--- src/rtl/alu_share_arbiter.sv ---
// alu_share_arbiter: shares one combinational ALU between two requesters.
// A round-robin grant picks a requester in IDLE. Its operands are registered
// onto the ALU, sampled after ALU_LAT cycles, and returned as a response.
// Optional feature macro: ALU_ARB_PERF_CNT_EN adds saturating per-requester
// grant counters (grant_cnt0/grant_cnt1) with a synchronous clear (cnt_clr).
module alu_share_arbiter #(
  parameter int W       = 16,
  parameter int ALU_LAT = 1
) (
  input  logic         clk,
  input  logic         rst_n,
  input  logic         r0_valid,
  input  logic         r1_valid,
  output logic         r0_ready,
  output logic         r1_ready,
  input  logic [4:0]   r0_op,
  input  logic [4:0]   r1_op,
  input  logic [W-1:0] r0_a,
  input  logic [W-1:0] r1_a,
  input  logic [W-1:0] r0_b,
  input  logic [W-1:0] r1_b,
  output logic         r0_rsp_valid,
  output logic         r1_rsp_valid,
  input  logic         r0_rsp_ready,
  input  logic         r1_rsp_ready,
  output logic [W-1:0] r0_result,
  output logic [W-1:0] r1_result,
  output logic [3:0]   r0_flags,
  output logic [3:0]   r1_flags,
  output logic [4:0]   alu_op,
  output logic [W-1:0] alu_a,
  output logic [W-1:0] alu_b,
  input  logic [W-1:0] alu_result,
  input  logic [3:0]   alu_flags
`ifdef ALU_ARB_PERF_CNT_EN
  ,
  input  logic         cnt_clr,
  output logic [15:0]  grant_cnt0,
  output logic [15:0]  grant_cnt1
`endif
);

  typedef enum logic [1:0] {IDLE, EXEC, RESP} state_t;

  // Last EXEC counter value; the ALU output is sampled in that cycle.
  localparam logic [3:0] LAST_CNT = 4'(ALU_LAT - 1);

  state_t       state;
  state_t       state_nxt;
  logic         last_grant;
  logic         owner;
  logic [3:0]   exec_cnt;
  logic [W-1:0] result_q;
  logic [3:0]   flags_q;

  logic         grant_valid;
  logic         grant;
  logic         accept;
  logic         own_rsp_ready;
  logic         rsp_done;

  // Round-robin arbitration: on a tie, the requester not served last wins.
  always_comb begin
    grant_valid = 1'b0;
    grant       = 1'b0;
    if (r0_valid && r1_valid) begin
      grant_valid = 1'b1;
      grant       = ~last_grant;
    end else if (r0_valid) begin
      grant_valid = 1'b1;
      grant       = 1'b0;
    end else if (r1_valid) begin
      grant_valid = 1'b1;
      grant       = 1'b1;
    end
  end

  assign r0_ready      = (state == IDLE) && grant_valid && (grant == 1'b0);
  assign r1_ready      = (state == IDLE) && grant_valid && (grant == 1'b1);
  assign accept        = (state == IDLE) && grant_valid;
  assign own_rsp_ready = owner ? r1_rsp_ready : r0_rsp_ready;
  assign rsp_done      = (state == RESP) && own_rsp_ready;

  assign r0_rsp_valid  = (state == RESP) && (owner == 1'b0);
  assign r1_rsp_valid  = (state == RESP) && (owner == 1'b1);
  assign r0_result     = result_q;
  assign r1_result     = result_q;
  assign r0_flags      = flags_q;
  assign r1_flags      = flags_q;

  // Next-state logic: accept, wait out the ALU settle time, then hold the response.
  always_comb begin
    state_nxt = state;
    case (state)
      IDLE:    if (accept) state_nxt = EXEC;
      EXEC:    if (exec_cnt == LAST_CNT) state_nxt = RESP;
      RESP:    if (own_rsp_ready) state_nxt = IDLE;
      default: state_nxt = IDLE;
    endcase
  end

  // State register.
  always_ff @(posedge clk or negedge rst_n) begin
    if (!rst_n) state <= IDLE;
    else        state <= state_nxt;
  end

  // Transaction datapath: latch operands on accept, count EXEC cycles, capture the ALU output.
  always_ff @(posedge clk or negedge rst_n) begin
    if (!rst_n) begin
      alu_op     <= '0;
      alu_a      <= '0;
      alu_b      <= '0;
      owner      <= 1'b0;
      last_grant <= 1'b1;
      exec_cnt   <= '0;
      result_q   <= '0;
      flags_q    <= '0;
    end else begin
      if (accept) begin
        alu_op   <= grant ? r1_op : r0_op;
        alu_a    <= grant ? r1_a  : r0_a;
        alu_b    <= grant ? r1_b  : r0_b;
        owner    <= grant;
        exec_cnt <= '0;
      end else if (state == EXEC) begin
        exec_cnt <= exec_cnt + 4'd1;
        if (exec_cnt == LAST_CNT) begin
          result_q <= alu_result;
          flags_q  <= alu_flags;
        end
      end
      if (rsp_done) last_grant <= owner;
    end
  end

`ifdef ALU_ARB_PERF_CNT_EN
  // Saturating accept counters per requester; clear wins over increment.
  always_ff @(posedge clk or negedge rst_n) begin
    if (!rst_n) begin
      grant_cnt0 <= '0;
      grant_cnt1 <= '0;
    end else if (cnt_clr) begin
      grant_cnt0 <= '0;
      grant_cnt1 <= '0;
    end else if (accept) begin
      if (!grant && grant_cnt0 != 16'hFFFF) grant_cnt0 <= grant_cnt0 + 16'd1;
      if (grant && grant_cnt1 != 16'hFFFF)  grant_cnt1 <= grant_cnt1 + 16'd1;
    end
  end
`endif

endmodule

--- config.mk ---
export PLATFORM = asap7
export DESIGN_NAME = alu_share_arbiter
export DESIGN_NICKNAME = d
export VERILOG_FILES = /design/src/rtl/alu_share_arbiter.sv
export SDC_FILE = /design/constraint.sdc
export NUM_CORES = 1
export LEC_CHECK = 0
export BUFFER_PORTS_ARGS = -buffer_cell BUFx2_ASAP7_75t_R
export CORE_MARGIN = 1
export CORE_UTILIZATION = 53
export CORNER = BC
export CTS_BUF_LIST = BUFx8_ASAP7_75t_R
export DETAILED_ROUTE_END_ITERATION = 7
export PLACE_DENSITY = 0.93
export SETUP_SLACK_MARGIN = 30.0
export SYNTH_ARGS = -nofsm -noshare
export SYNTH_HDL_FRONTEND = slang
export SYNTH_SLANG_ARGS = --single-unit
--- constraint.sdc ---
# times in ps, capacitances in fF
create_clock -name clk -period 400 [get_ports clk]
set_clock_uncertainty 15 [all_clocks]
set_input_delay 80 -clock clk [delete_from_list [all_inputs] [get_ports clk]]
set_output_delay 80 -clock clk [all_outputs]
set_load 2 [all_outputs]
# Yosys cells after proc, flatten, opt, wreduce, memory -nomap -nowiden
# Cells that the tools add are included.
[word_totals]
ff_bits = 65
out_inout_bits = 81
[classes]
muxes = 15
n_bitwise = 4
addsub = 1
eq_ne = 5
reduce_logical = 12
[ops]
columns = ["operator", "count"]
rows = [
  ["$mux 16", 2],
  ["$mux 4", 2],
  ["$logic_and 1x1->1", 7],
  ["$mux 1", 6],
  ["$mux 2", 3],
  ["$ne 2x2->1 const B", 3],
  ["$pmux 2 s3", 1],
  ["$reduce_and 3->1", 2],
  ["$mux 5", 1],
  ["$add 4x1->4 const B", 1],
  ["$logic_not 4->1", 1],
  ["$not 1->1", 4],
  ["$eq 2x1->1 const B", 1],
  ["$eq 2x2->1 const B", 1],
  ["$logic_not 2->1", 1],
  ["$reduce_bool 2->1", 1],
]

# Logic depth before layout (Yosys ltp)
# Gate-level depths: netlist (run 1).
[depth]
ltp_word = 6
ltp_mapped = 6

# Worst setup path before layout (run 1)
# OpenSTA, ideal clock, no wires.
[synth_path]
kind = "input to output"
from = "in r0_valid"
to = "out r1_ready"
n_path_buf = 1
stages = 3
t_arrival_ps = 127.9
path_slack_ps = 177.1
path_cell_list = "INVx1 > OA211x2 > BUFx3"
[synth_between]
elab_chain_len = 4
word_cells_on_any_way = 7
[synth_lines]
columns = ["item", "line", "text"]
rows = [
  ["from (decl)", "12", "input logic r0_valid,"],
  ["$mux 1 or $logic_and 1x1->1 (tied branches)", "69, 66", ""],
  ["$mux 1", "66", "if (r0_valid && r1_valid) begin"],
  ["$logic_and 1x1->1", "79", "assign r1_ready = (state == IDLE) && grant_valid && (grant == 1'b1);"],
  ["$logic_and 1x1->1 *", "79", ""],
  ["to (decl)", "15", "output logic r1_ready,"],
]
# Every way passes the cells marked *; elsewhere a longest branch is shown, timed or not.

# Final worst setup path (run 1)
[layout_path]
from = "reg state[1]"
to = "out r1_rsp_valid"
[layout_between]
elab_chain_len = 2
[layout_lines]
columns = ["item", "line", "text"]
rows = [
  ["from (decl)", "48", "state_t state;"],
  ["from (signal assigned)", "105", "else state <= state_nxt;"],
  ["$eq 2x2->1", "85", "assign r1_rsp_valid = (state == RESP) && (owner == 1'b1);"],
  ["$logic_and 1x1->1", "85", ""],
  ["to (decl)", "23", "output logic r1_rsp_valid,"],
]
# No other way between the ends.

==> impl_metrics.toml, run 1 <==
[run_status]
status = "completed"

[synthesis]
number_of_standard_cells_after_synthesis = 325
synth_compound_gate_area_share = 0.1929
post_synth_fa_ha_maj_area_fraction = 0
yosys_register_bits = 65
yosys.area_share.xor_xnor = 0
synthDistinctLibCells = 26
synth_warn = 1
synthesized_area_fraction_occupied_by_and_or_nand_nor_cells = 0.1507
synth_top_flop_cell = "DFFASRHQNx1_ASAP7_75t_R"
synth_area_per_cell_sq_um = 0.1458
synth_comb_area_leader = "compound AO/OA/AOI/OAI gates"
netlist_area_sq_um = 47.40
seq_area_frac_synth = 0.5198
synthArstFlopShare = 1.000

[clock_network]
post-cts-setup-buffer-count = 0
clock_tree_from_tritoncts = "done"
post_cts_resize_count = 0
clk_pin_slew_worst_paths_ps = 12
insertion_delay_ps = 39
max_h_tree_level = 3
cts_buffers = 9
clock_path_buffers = 2
holdBufCountCts = 0
ctsRootBufferMaster = "BUFx8_ASAP7_75t_R"
tritoncts_num_sinks = 65

[layout]
flow.area_growth_from_synthesis_pct = 36.57
most-common-layout-cells = "180 x BUFx2_ASAP7_75t_R, 68 x INVx1_ASAP7_75t_R, 65 x DFFASRHQNx1_ASAP7_75t_R, 65 x TIEHIx1_ASAP7_75t_R, 38 x NOR2x1_ASAP7_75t_R"
final_common_cell = "BUFx2_ASAP7_75t_R"
design.final.nets = 642
antenna_cell_count = 0
final_cell_area_sq_um = 64.74
post_route_cells_drive_above_1_share = 0.3839
finalCoreUtilization = 0.7505

[routing]
routed_wire_length_per_instance_microns = 1.945
routed-wl-m3_microns = 553
route.antenna.remaining_nets = 0
m2_length_microns = 355
drt-initial-drc-count = 164
post-route-drc-count = 0
vias_per_cell = 6.541
detailroute.via_count = 4023
drt_wl_total_microns = 1196
drtPass1Iterations = 7
route.m4.wl_microns = 170

[setup_path]
worstSetupEndpointType = "output pin"
worst-endpoint-required_ps = 305
worstPathCellList = "BUFx3, INVx1, AND3x1, BUFx2"
timing_worst_setup_path_type = "reg -> out"
critPathMaxFanout = 31
worst_path_dominant_cell_family = "buffers and inverters"
worst_path_largest_cell_delay_ps = 39
arrival_worst_endpoint_ps = 183
r2r_start = "exec_cnt[0]"
worstPathBufferInverterCount = 3
cpMaxStageDelayCell = "DFFASRHQNx1_ASAP7_75t_R"
worst_setup_path_startpoint = "state[1]"
setup.worst_path.start_class = "register"

[floorplan]
core_sq_um = 86.26
design.die.area_sq_um = 131.2
die_height_microns = 11.46
floorplan.io_pins = 181
floorplan.rows = 34
initial_utilization = 0.5495
dieWidth_microns = 11.46

[grt]
wire_length_of_the_first_global_routing_pass_microns = 1879
number_of_global_route_vias_before_repair = 3870
maximum_number_of_pins_on_one_net_before_global_route_repair = 39
grt_util_all_layers = 0.1102
grt.overflow.total = 0

[job]
maxCapViolCount = 0

[timing]
totalNegativeSetupSlack_ps = 0
setup_violations = 0
timing_max_transition_violations_final = 0
tightestPinTransition_ps = 127.3
max_slew_margin = 0.6021
hold_viol_final = 0
timing_limited_maximum_frequency_mhz = 3591
setup_repair_after_global_routing_missed_its_margin = "no"
finalCriticalPeriod_ps = 278.5
period_share = 0.6962
timing.hold.ws_ps = 31.33

[pwr]
power.ir.vdd_worst_v = 0.005914
p_leak_nw = 27.15
pwr_density_cell_nw_per_um2 = 22530
fin_total_pwr_mw = 1.458

[place]
placed_area_sq_um = 62.45
detailedPlacementHpwl_microns = 918.2
place.gp.congestion = 0.5576
port_buffer_cells = 180

[hold_path]
worstHoldPathType = "reg -> reg"
holdCritStartpoint = "owner"
sequential cells by signal (all words and copies together) (netlist names):
name        flops
alu_op          5
r0_flags        4
alu_a          16
exec_cnt        4
last_grant      1
alu_b          16
state           2
r0_result      16
owner           1
logic make-up after synthesis:
| family | count (synthesis) |
|---|---|
| flops | 65 |
| other cells | 1 |
| simple gates | 76 |
| buf+inv | 111 |
| compound gates | 72 |
per-layer routing:
metal,track usage,up-vias,share of wire
M1,-,1447,-
M2,0.2349,2040,0.30
M3,0.2080,426,0.46
M4,0.03697,110,0.14
M5,0.06779,0,0.097
M6,0,0,0
M7,0,-,0
synth_stat cells, drive strengths merged (2+ instances only):
cell type	count	area share
DFFASRHQN	65	0.52
OAI21	2	0.0049
AO31	2	0.0098
AND2	3	0.0068
BUF	44	0.074
AND3	4	0.0074
AND4	22	0.047
OR3	3	0.0055
INV	67	0.062
NOR2	38	0.070
OA211	2	0.0049
NAND2	2	0.0037
AOI211	2	0.0074
AO21	24	0.044
AO221	37	0.11
through the flow:
step	cells	setup slack (ps)
after global placement	599	145.3
after detailed placement	599	143.3
final	615	121.5
after global routing	615	113.6
after floorplan	389	177.1
after CTS	615	120.7
worst paths after layout:
kind	slack, ps	to	depth (start not counted)
setup / recovery	122	r1_rsp_valid	4
hold / removal	31	last_grant	1
setup reg to reg	134	r0_result[11]	3
hold reg to reg	31	last_grant	1
max in group asynchronous	255	alu_b[12]	2
min in group asynchronous	44	alu_b[3]	1
power breakdown:
group | total, mW | leakage (nW) | internal, mW | switching (mW)
combinational | 0.737 | 17.8 | 0.342 | 0.395
clock | 0.225 | 1.92 | 0.130 | 0.0951
sequential | 0.496 | 7.39 | 0.411 | 0.0848
total | 1.46 | 27.1 | 0.883 | 0.575
area by class of cell:
type                    count  area, sq um
flip-flops and latches     65        24.64
fillers                   402        21.52
multi-input cells         148        16.29
repair buffers            186        13.76
inverters                  67        2.931
tie cells                  65        2.843
well taps                  68        1.983
clock buffers              11        1.925
clock inverters             5       0.3645
Power figures use the tool's default switching activity.
==> run 2, diff against run 1 <==
CORE_UTILIZATION = 44   (was 53)
PLACE_DENSITY = 0.83   (was 0.93)
clock period = 240 ps   (was 400 ps; I/O delays follow)
==> impl_metrics.toml, run 2 (same netlist as run 1, synthesis figures left out) <==
[run_status]
status = "completed"

[layout]
most-common-layout-cells = "178 x BUFx2_ASAP7_75t_R, 67 x INVx1_ASAP7_75t_R, 65 x DFFASRHQNx1_ASAP7_75t_R, 65 x TIEHIx1_ASAP7_75t_R, 38 x NOR2x1_ASAP7_75t_R"
final_common_cell = "BUFx2_ASAP7_75t_R"
flow.area_growth_from_synthesis_pct = 41.00
design.final.nets = 659
seq_area_sq_um = 24.64
finalCoreUtilization = 0.6316
fillCellCount = 558
final_cell_count_without_fillers = 639
multi_input_comb_area_sq_um = 16.42
post_route_cells_drive_above_1_share = 0.4050
antenna_cell_count = 0

[clock_network]
clock_tree_from_tritoncts = "done"
max_h_tree_level = 3
clk_pin_slew_worst_paths_ps = 12
insertion_delay_ps = 39
clock_path_buffers = 2
tritoncts_num_sinks = 65
ctsRootBufferMaster = "BUFx8_ASAP7_75t_R"
cts_buffers = 9
holdBufCountCts = 0

[pwr]
total_switching_power_mw = 0.9662
power_report.internal_total_mw = 1.524
pwr_density_cell_nw_per_um2 = 37260
fin_total_pwr_mw = 2.490
clock_power_share = 0.144
power.ir.vdd_worst_v = 0.01159
share_comb_of_total_power = 0.527
seqPwrFrac = 0.329
p_leak_nw = 29.05
p_sw_frac = 0.3880

[timing]
finalCriticalPeriod_ps = 217.7
setup_repair_after_global_routing_missed_its_margin = "yes"
period_share = 0.9069
max_slew_margin = 0.7677
totalNegativeSetupSlack_ps = 0
timing_limited_maximum_frequency_mhz = 4594
timing_max_transition_violations_final = 0
tightestPinTransition_ps = 74.32
postLayoutSetupSlackWorst_ps = 22.34
hold_viol_final = 0
setup_violations = 0

[setup_path]
timing_worst_setup_path_type = "reg -> out"
worstPathBufferInverterCount = 1
worstPathCellList = "AND2x4, OA211x2, BUFx3"
worst-endpoint-required_ps = 177
worst_path_dominant_cell_family = "flip-flops"
reg2reg_depth = 6
critical_path.reg2reg.endpoint = "alu_op[3]"
worstSetupEndpointType = "output pin"
cpMaxStageDelayCell = "DFFASRHQNx1_ASAP7_75t_R"
arrival_worst_endpoint_ps = 155
worst_path_largest_cell_delay_ps = 52
r2r_start = "state[1]"
setup.worst_path.start_class = "register"
critPathMaxFanout = 4
regToRegSetupSlack_ps = 36

[routing]
vias_per_cell = 6.362
detailroute.via_count = 4065
routed-wl-m3_microns = 545
post-route-drc-count = 0
drtPass1Iterations = 4
m2_length_microns = 388
route.antenna.remaining_nets = 0
routed_wire_length_per_instance_microns = 1.867
drt-initial-drc-count = 128
route.m4.wl_microns = 152
drt_wl_total_microns = 1193

[floorplan]
floorplan.rows = 38
design.die.area_sq_um = 153.2
initial_utilization = 0.4479
floorplan.io_pins = 181
core_sq_um = 105.8
die_height_microns = 12.38
dieWidth_microns = 12.38

[place]
port_buffer_cells = 180
dp.cells = 612
dpl_worst_slack_ps = 40.55
detailedPlacementHpwl_microns = 895.6
place.gp.congestion = 0.5527

[grt]
wire_length_of_the_first_global_routing_pass_microns = 1865
number_of_global_route_vias_before_repair = 4071
grt.overflow.total = 0
maximum_number_of_pins_on_one_net_before_global_route_repair = 31
grt_util_all_layers = 0.09429

[hold_path]
worstHoldPathType = "in -> async"

[job]
maxCapViolCount = 0
run 2: worst max-delay path by stage:
stage / depth (start not counted) / end / slack [ps] / startpoint
after floorplan: 4 / r1_ready / 54 / state[0]
after global placement: 4 / r0_rsp_valid / 41 / state[1]
after detailed placement: 4 / r1_rsp_valid / 41 / state[1]
after CTS: 3 / r1_ready / 20 / state[1]
after global routing: 3 / r1_ready / 18 / state[1]
final: 3 / r1_ready / 22 / state[1]
run 2: repair_timing:
item	4_1_cts	5_1_grt
gates resized for setup	6	5
setup buffers	7	4
pin swaps	2	2
setup endpoints to repair	4	48
cloned	1	0
run 2: stage by stage:
step | area, sq um | hold slack [ps]
after floorplan | 50.20 | 7.208
after global placement | 63.23 | 29.16
after detailed placement | 63.23 | 28.46
after CTS | 66.16 | 1.946
after global routing | 66.83 | 0.8791
final | 66.83 | 0.6766
run 2: cell type report:
cell class / instances / area share
Tap cell: 76 / 0.03316
Sequential cell: 65 / 0.3687
Clock inverter: 4 / 0.003490
Tie cell: 65 / 0.04254
Inverter: 67 / 0.04472
Clock buffer: 11 / 0.02880
Timing Repair Buffer: 203 / 0.2330
Multi-Input combinational cell: 148 / 0.2456
run 2: power groups by stage:
stage | Sequential (mW) | Clock (mW) | Combinational [mW]
final | 0.819 | 0.359 | 1.31
after global routing | 0.832 | 0.375 | 1.37
after CTS | 0.819 | 0.361 | 1.29
after detailed placement | 0.825 | 0 | 1.25
after global placement | 0.822 | 0 | 1.24
after floorplan | 0.803 | 0 | 0.961
run 2: worst reg2reg max path: cells and delay by family, from the launching register on:
kind | cells | stage delay (ps)
buffers and inverters | 3 | 48
and+or+nand+nor | 1 | 21
DFF | 1 | 52
AOI/OAI and AO/OA | 2 | 63
run 2: per-layer routing:
| layer | track usage | share of wire |
|---|---|---|
| M2 | 0.1935 | 0.33 |
| M3 | 0.1815 | 0.46 |
| M4 | 0.04132 | 0.13 |
| M5 | 0.05144 | 0.090 |
| M6 | 0 | 0 |
| M7 | 0 | 0 |
==> run 3, diff against run 2 <==
CAP_MARGIN = 20   (was default)
CORE_UTILIZATION = 49   (was 44)
PLACE_DENSITY = 0.87   (was 0.83)
clock period = 230 ps   (was 240 ps; I/O delays follow)
==> impl_metrics.toml, run 3 (same netlist as run 1, synthesis figures left out) <==
[timing]
finalCriticalPeriod_ps = 208.4
timing_limited_maximum_frequency_mhz = 4798
setup_repair_after_global_routing_missed_its_margin = "yes"
totalNegativeSetupSlack_ps = 0
period_share = 0.9061
tightestPinTransition_ps = 92.98
max_slew_margin = 0.7094
setup_violations = 0
timing_max_transition_violations_final = 0
hold_viol_final = 0

[routing]
route.m4.wl_microns = 183
detailroute.via_count = 3993
routed-wl-m3_microns = 556
drtPass1Iterations = 4
drt_wl_total_microns = 1191
route.antenna.remaining_nets = 0
drt-initial-drc-count = 162
vias_per_cell = 6.268
routed_wire_length_per_instance_microns = 1.870
m2_length_microns = 346
post-route-drc-count = 0

[floorplan]
initial_utilization = 0.4989
floorplan.io_pins = 181
design.die.area_sq_um = 140.1
dieWidth_microns = 11.84
core_sq_um = 95.00
floorplan.rows = 36
die_height_microns = 11.84

[setup_path]
critical_path.reg2reg.endpoint = "r0_result[12]"
library_cell_appearing_most_often_on_the_critical_path = "BUFx3_ASAP7_75t_R"
reg2reg_depth = 6
critPathMaxFanout = 3
cpMaxStageDelayCell = "DFFASRHQNx1_ASAP7_75t_R"
worst_path_largest_cell_delay_ps = 46
r2r_start = "state[1]"
worstSetupEndpointType = "output pin"
arrival_worst_endpoint_ps = 147
timing_worst_setup_path_type = "reg -> out"
setup.worst_path.start_class = "register"
regToRegSetupSlack_ps = 35
worst-endpoint-required_ps = 169
worstPathCellList = "BUFx3, INVx4, AND3x1, BUFx3"

[layout]
final_cell_area_sq_um = 66.75
flow.area_growth_from_synthesis_pct = 40.82
antenna_cell_count = 0
most-common-layout-cells = "176 x BUFx2_ASAP7_75t_R, 66 x INVx1_ASAP7_75t_R, 65 x DFFASRHQNx1_ASAP7_75t_R, 65 x TIEHIx1_ASAP7_75t_R, 38 x NOR2x1_ASAP7_75t_R"
final_cell_count_without_fillers = 637
post_route_cells_drive_above_1_share = 0.4088
design.final.nets = 660
fillCellCount = 485
finalCoreUtilization = 0.7026
final_common_cell = "BUFx2_ASAP7_75t_R"

[clock_network]
clk_pin_slew_worst_paths_ps = 12
clock_tree_from_tritoncts = "done"
tritoncts_num_sinks = 65
cts_buffers = 9
holdBufCountCts = 0
max_h_tree_level = 3
ctsRootBufferMaster = "BUFx8_ASAP7_75t_R"
insertion_delay_ps = 39
clock_path_buffers = 2

[pwr]
power_report.internal_total_mw = 1.587
p_leak_nw = 29.10
p_sw_frac = 0.3932
share_comb_of_total_power = 0.533
seqPwrFrac = 0.324
pwr_density_cell_nw_per_um2 = 39180
power.ir.vdd_worst_v = 0.01206
clock_power_share = 0.143
total_switching_power_mw = 1.028

[grt]
maximum_number_of_pins_on_one_net_before_global_route_repair = 31
wire_length_of_the_first_global_routing_pass_microns = 1845
grt.overflow.total = 0
grt_util_all_layers = 0.1029
number_of_global_route_vias_before_repair = 3956

[place]
port_buffer_cells = 180
place.gp.congestion = 0.5429
placed_area_sq_um = 63.41
dp.cells = 612
detailedPlacementHpwl_microns = 916.5

[job]
maxCapViolCount = 0

[hold_path]
worstHoldPathType = "in -> async"

[run_status]
status = "completed"
[run 3: changes by cell type in the layout (fill, tap and decap cells not counted), sizes merged]
cell	before	now
INV	71	73
[run 3: worst max-delay path: cells and delay by family (launching register included)]
kind,cells,cell delay [ps]
simple gates,1,20
buf+inv,3,42
flops,1,46
[run 3: per-layer routing]
layer | share of wire | global-route usage | up-vias
M2 | 0.29 | 0.2177 | 2017
M6 | 0 | 0 | 0
M7 | 0 | 0 | -
M4 | 0.15 | 0.04129 | 110
M3 | 0.47 | 0.2003 | 384
M5 | 0.088 | 0.05060 | 0
M1 | - | - | 1482
[run 3: cell type report]
cell class                      count  area [sq um]  area share
Tap cell                           72         2.100     0.03145
Timing Repair Buffer              204         15.60      0.2337
Multi-Input combinational cell    148         16.42      0.2460
Tie cell                           65         2.843     0.04260
Sequential cell                    65         24.64      0.3692
Clock inverter                      6        0.4082    0.006116
Clock buffer                       10         1.750     0.02621
Inverter                           67         2.989     0.04478
[run 3: how the worst max path moves through the flow]
| stage | start | end | slack (ps) |
|---|---|---|---|
| floorplan | state[0] | r1_ready | 46 |
| global placement | state[1] | r1_ready | 36 |
| detailed placement | state[1] | r1_ready | 34 |
| CTS | state[1] | r1_ready | 22 |
| global route | state[1] | r0_rsp_valid | 17 |
| finish | state[1] | r0_rsp_valid | 22 |
[run 3: power by group through the flow]
stage | clock (mW) | combinational [mW] | sequential, mW
floorplan | 0 | 1.00 | 0.838
global placement | 0 | 1.31 | 0.856
detailed placement | 0 | 1.33 | 0.860
CTS | 0.374 | 1.37 | 0.848
global route | 0.388 | 1.46 | 0.859
finish | 0.373 | 1.39 | 0.847
[run 3: through the flow]
step	hold WS, ps	setup WS [ps]	power, mW
after floorplan	5.208	46.28	1.841
after global placement	29.43	35.72	2.167
after detailed placement	31.10	34.24	2.191
after CTS	2.067	21.72	2.596
after global routing	1.760	16.74	2.703
final	0.2684	21.60	2.615
[run 3: what timing repair did]
item,4_1_cts,5_1_grt
endpoints found under the setup margin,4,24
setup buffers,8,1
endpoints found under the hold margin,0,0
pin swaps,3,2
gates resized for setup,7,7
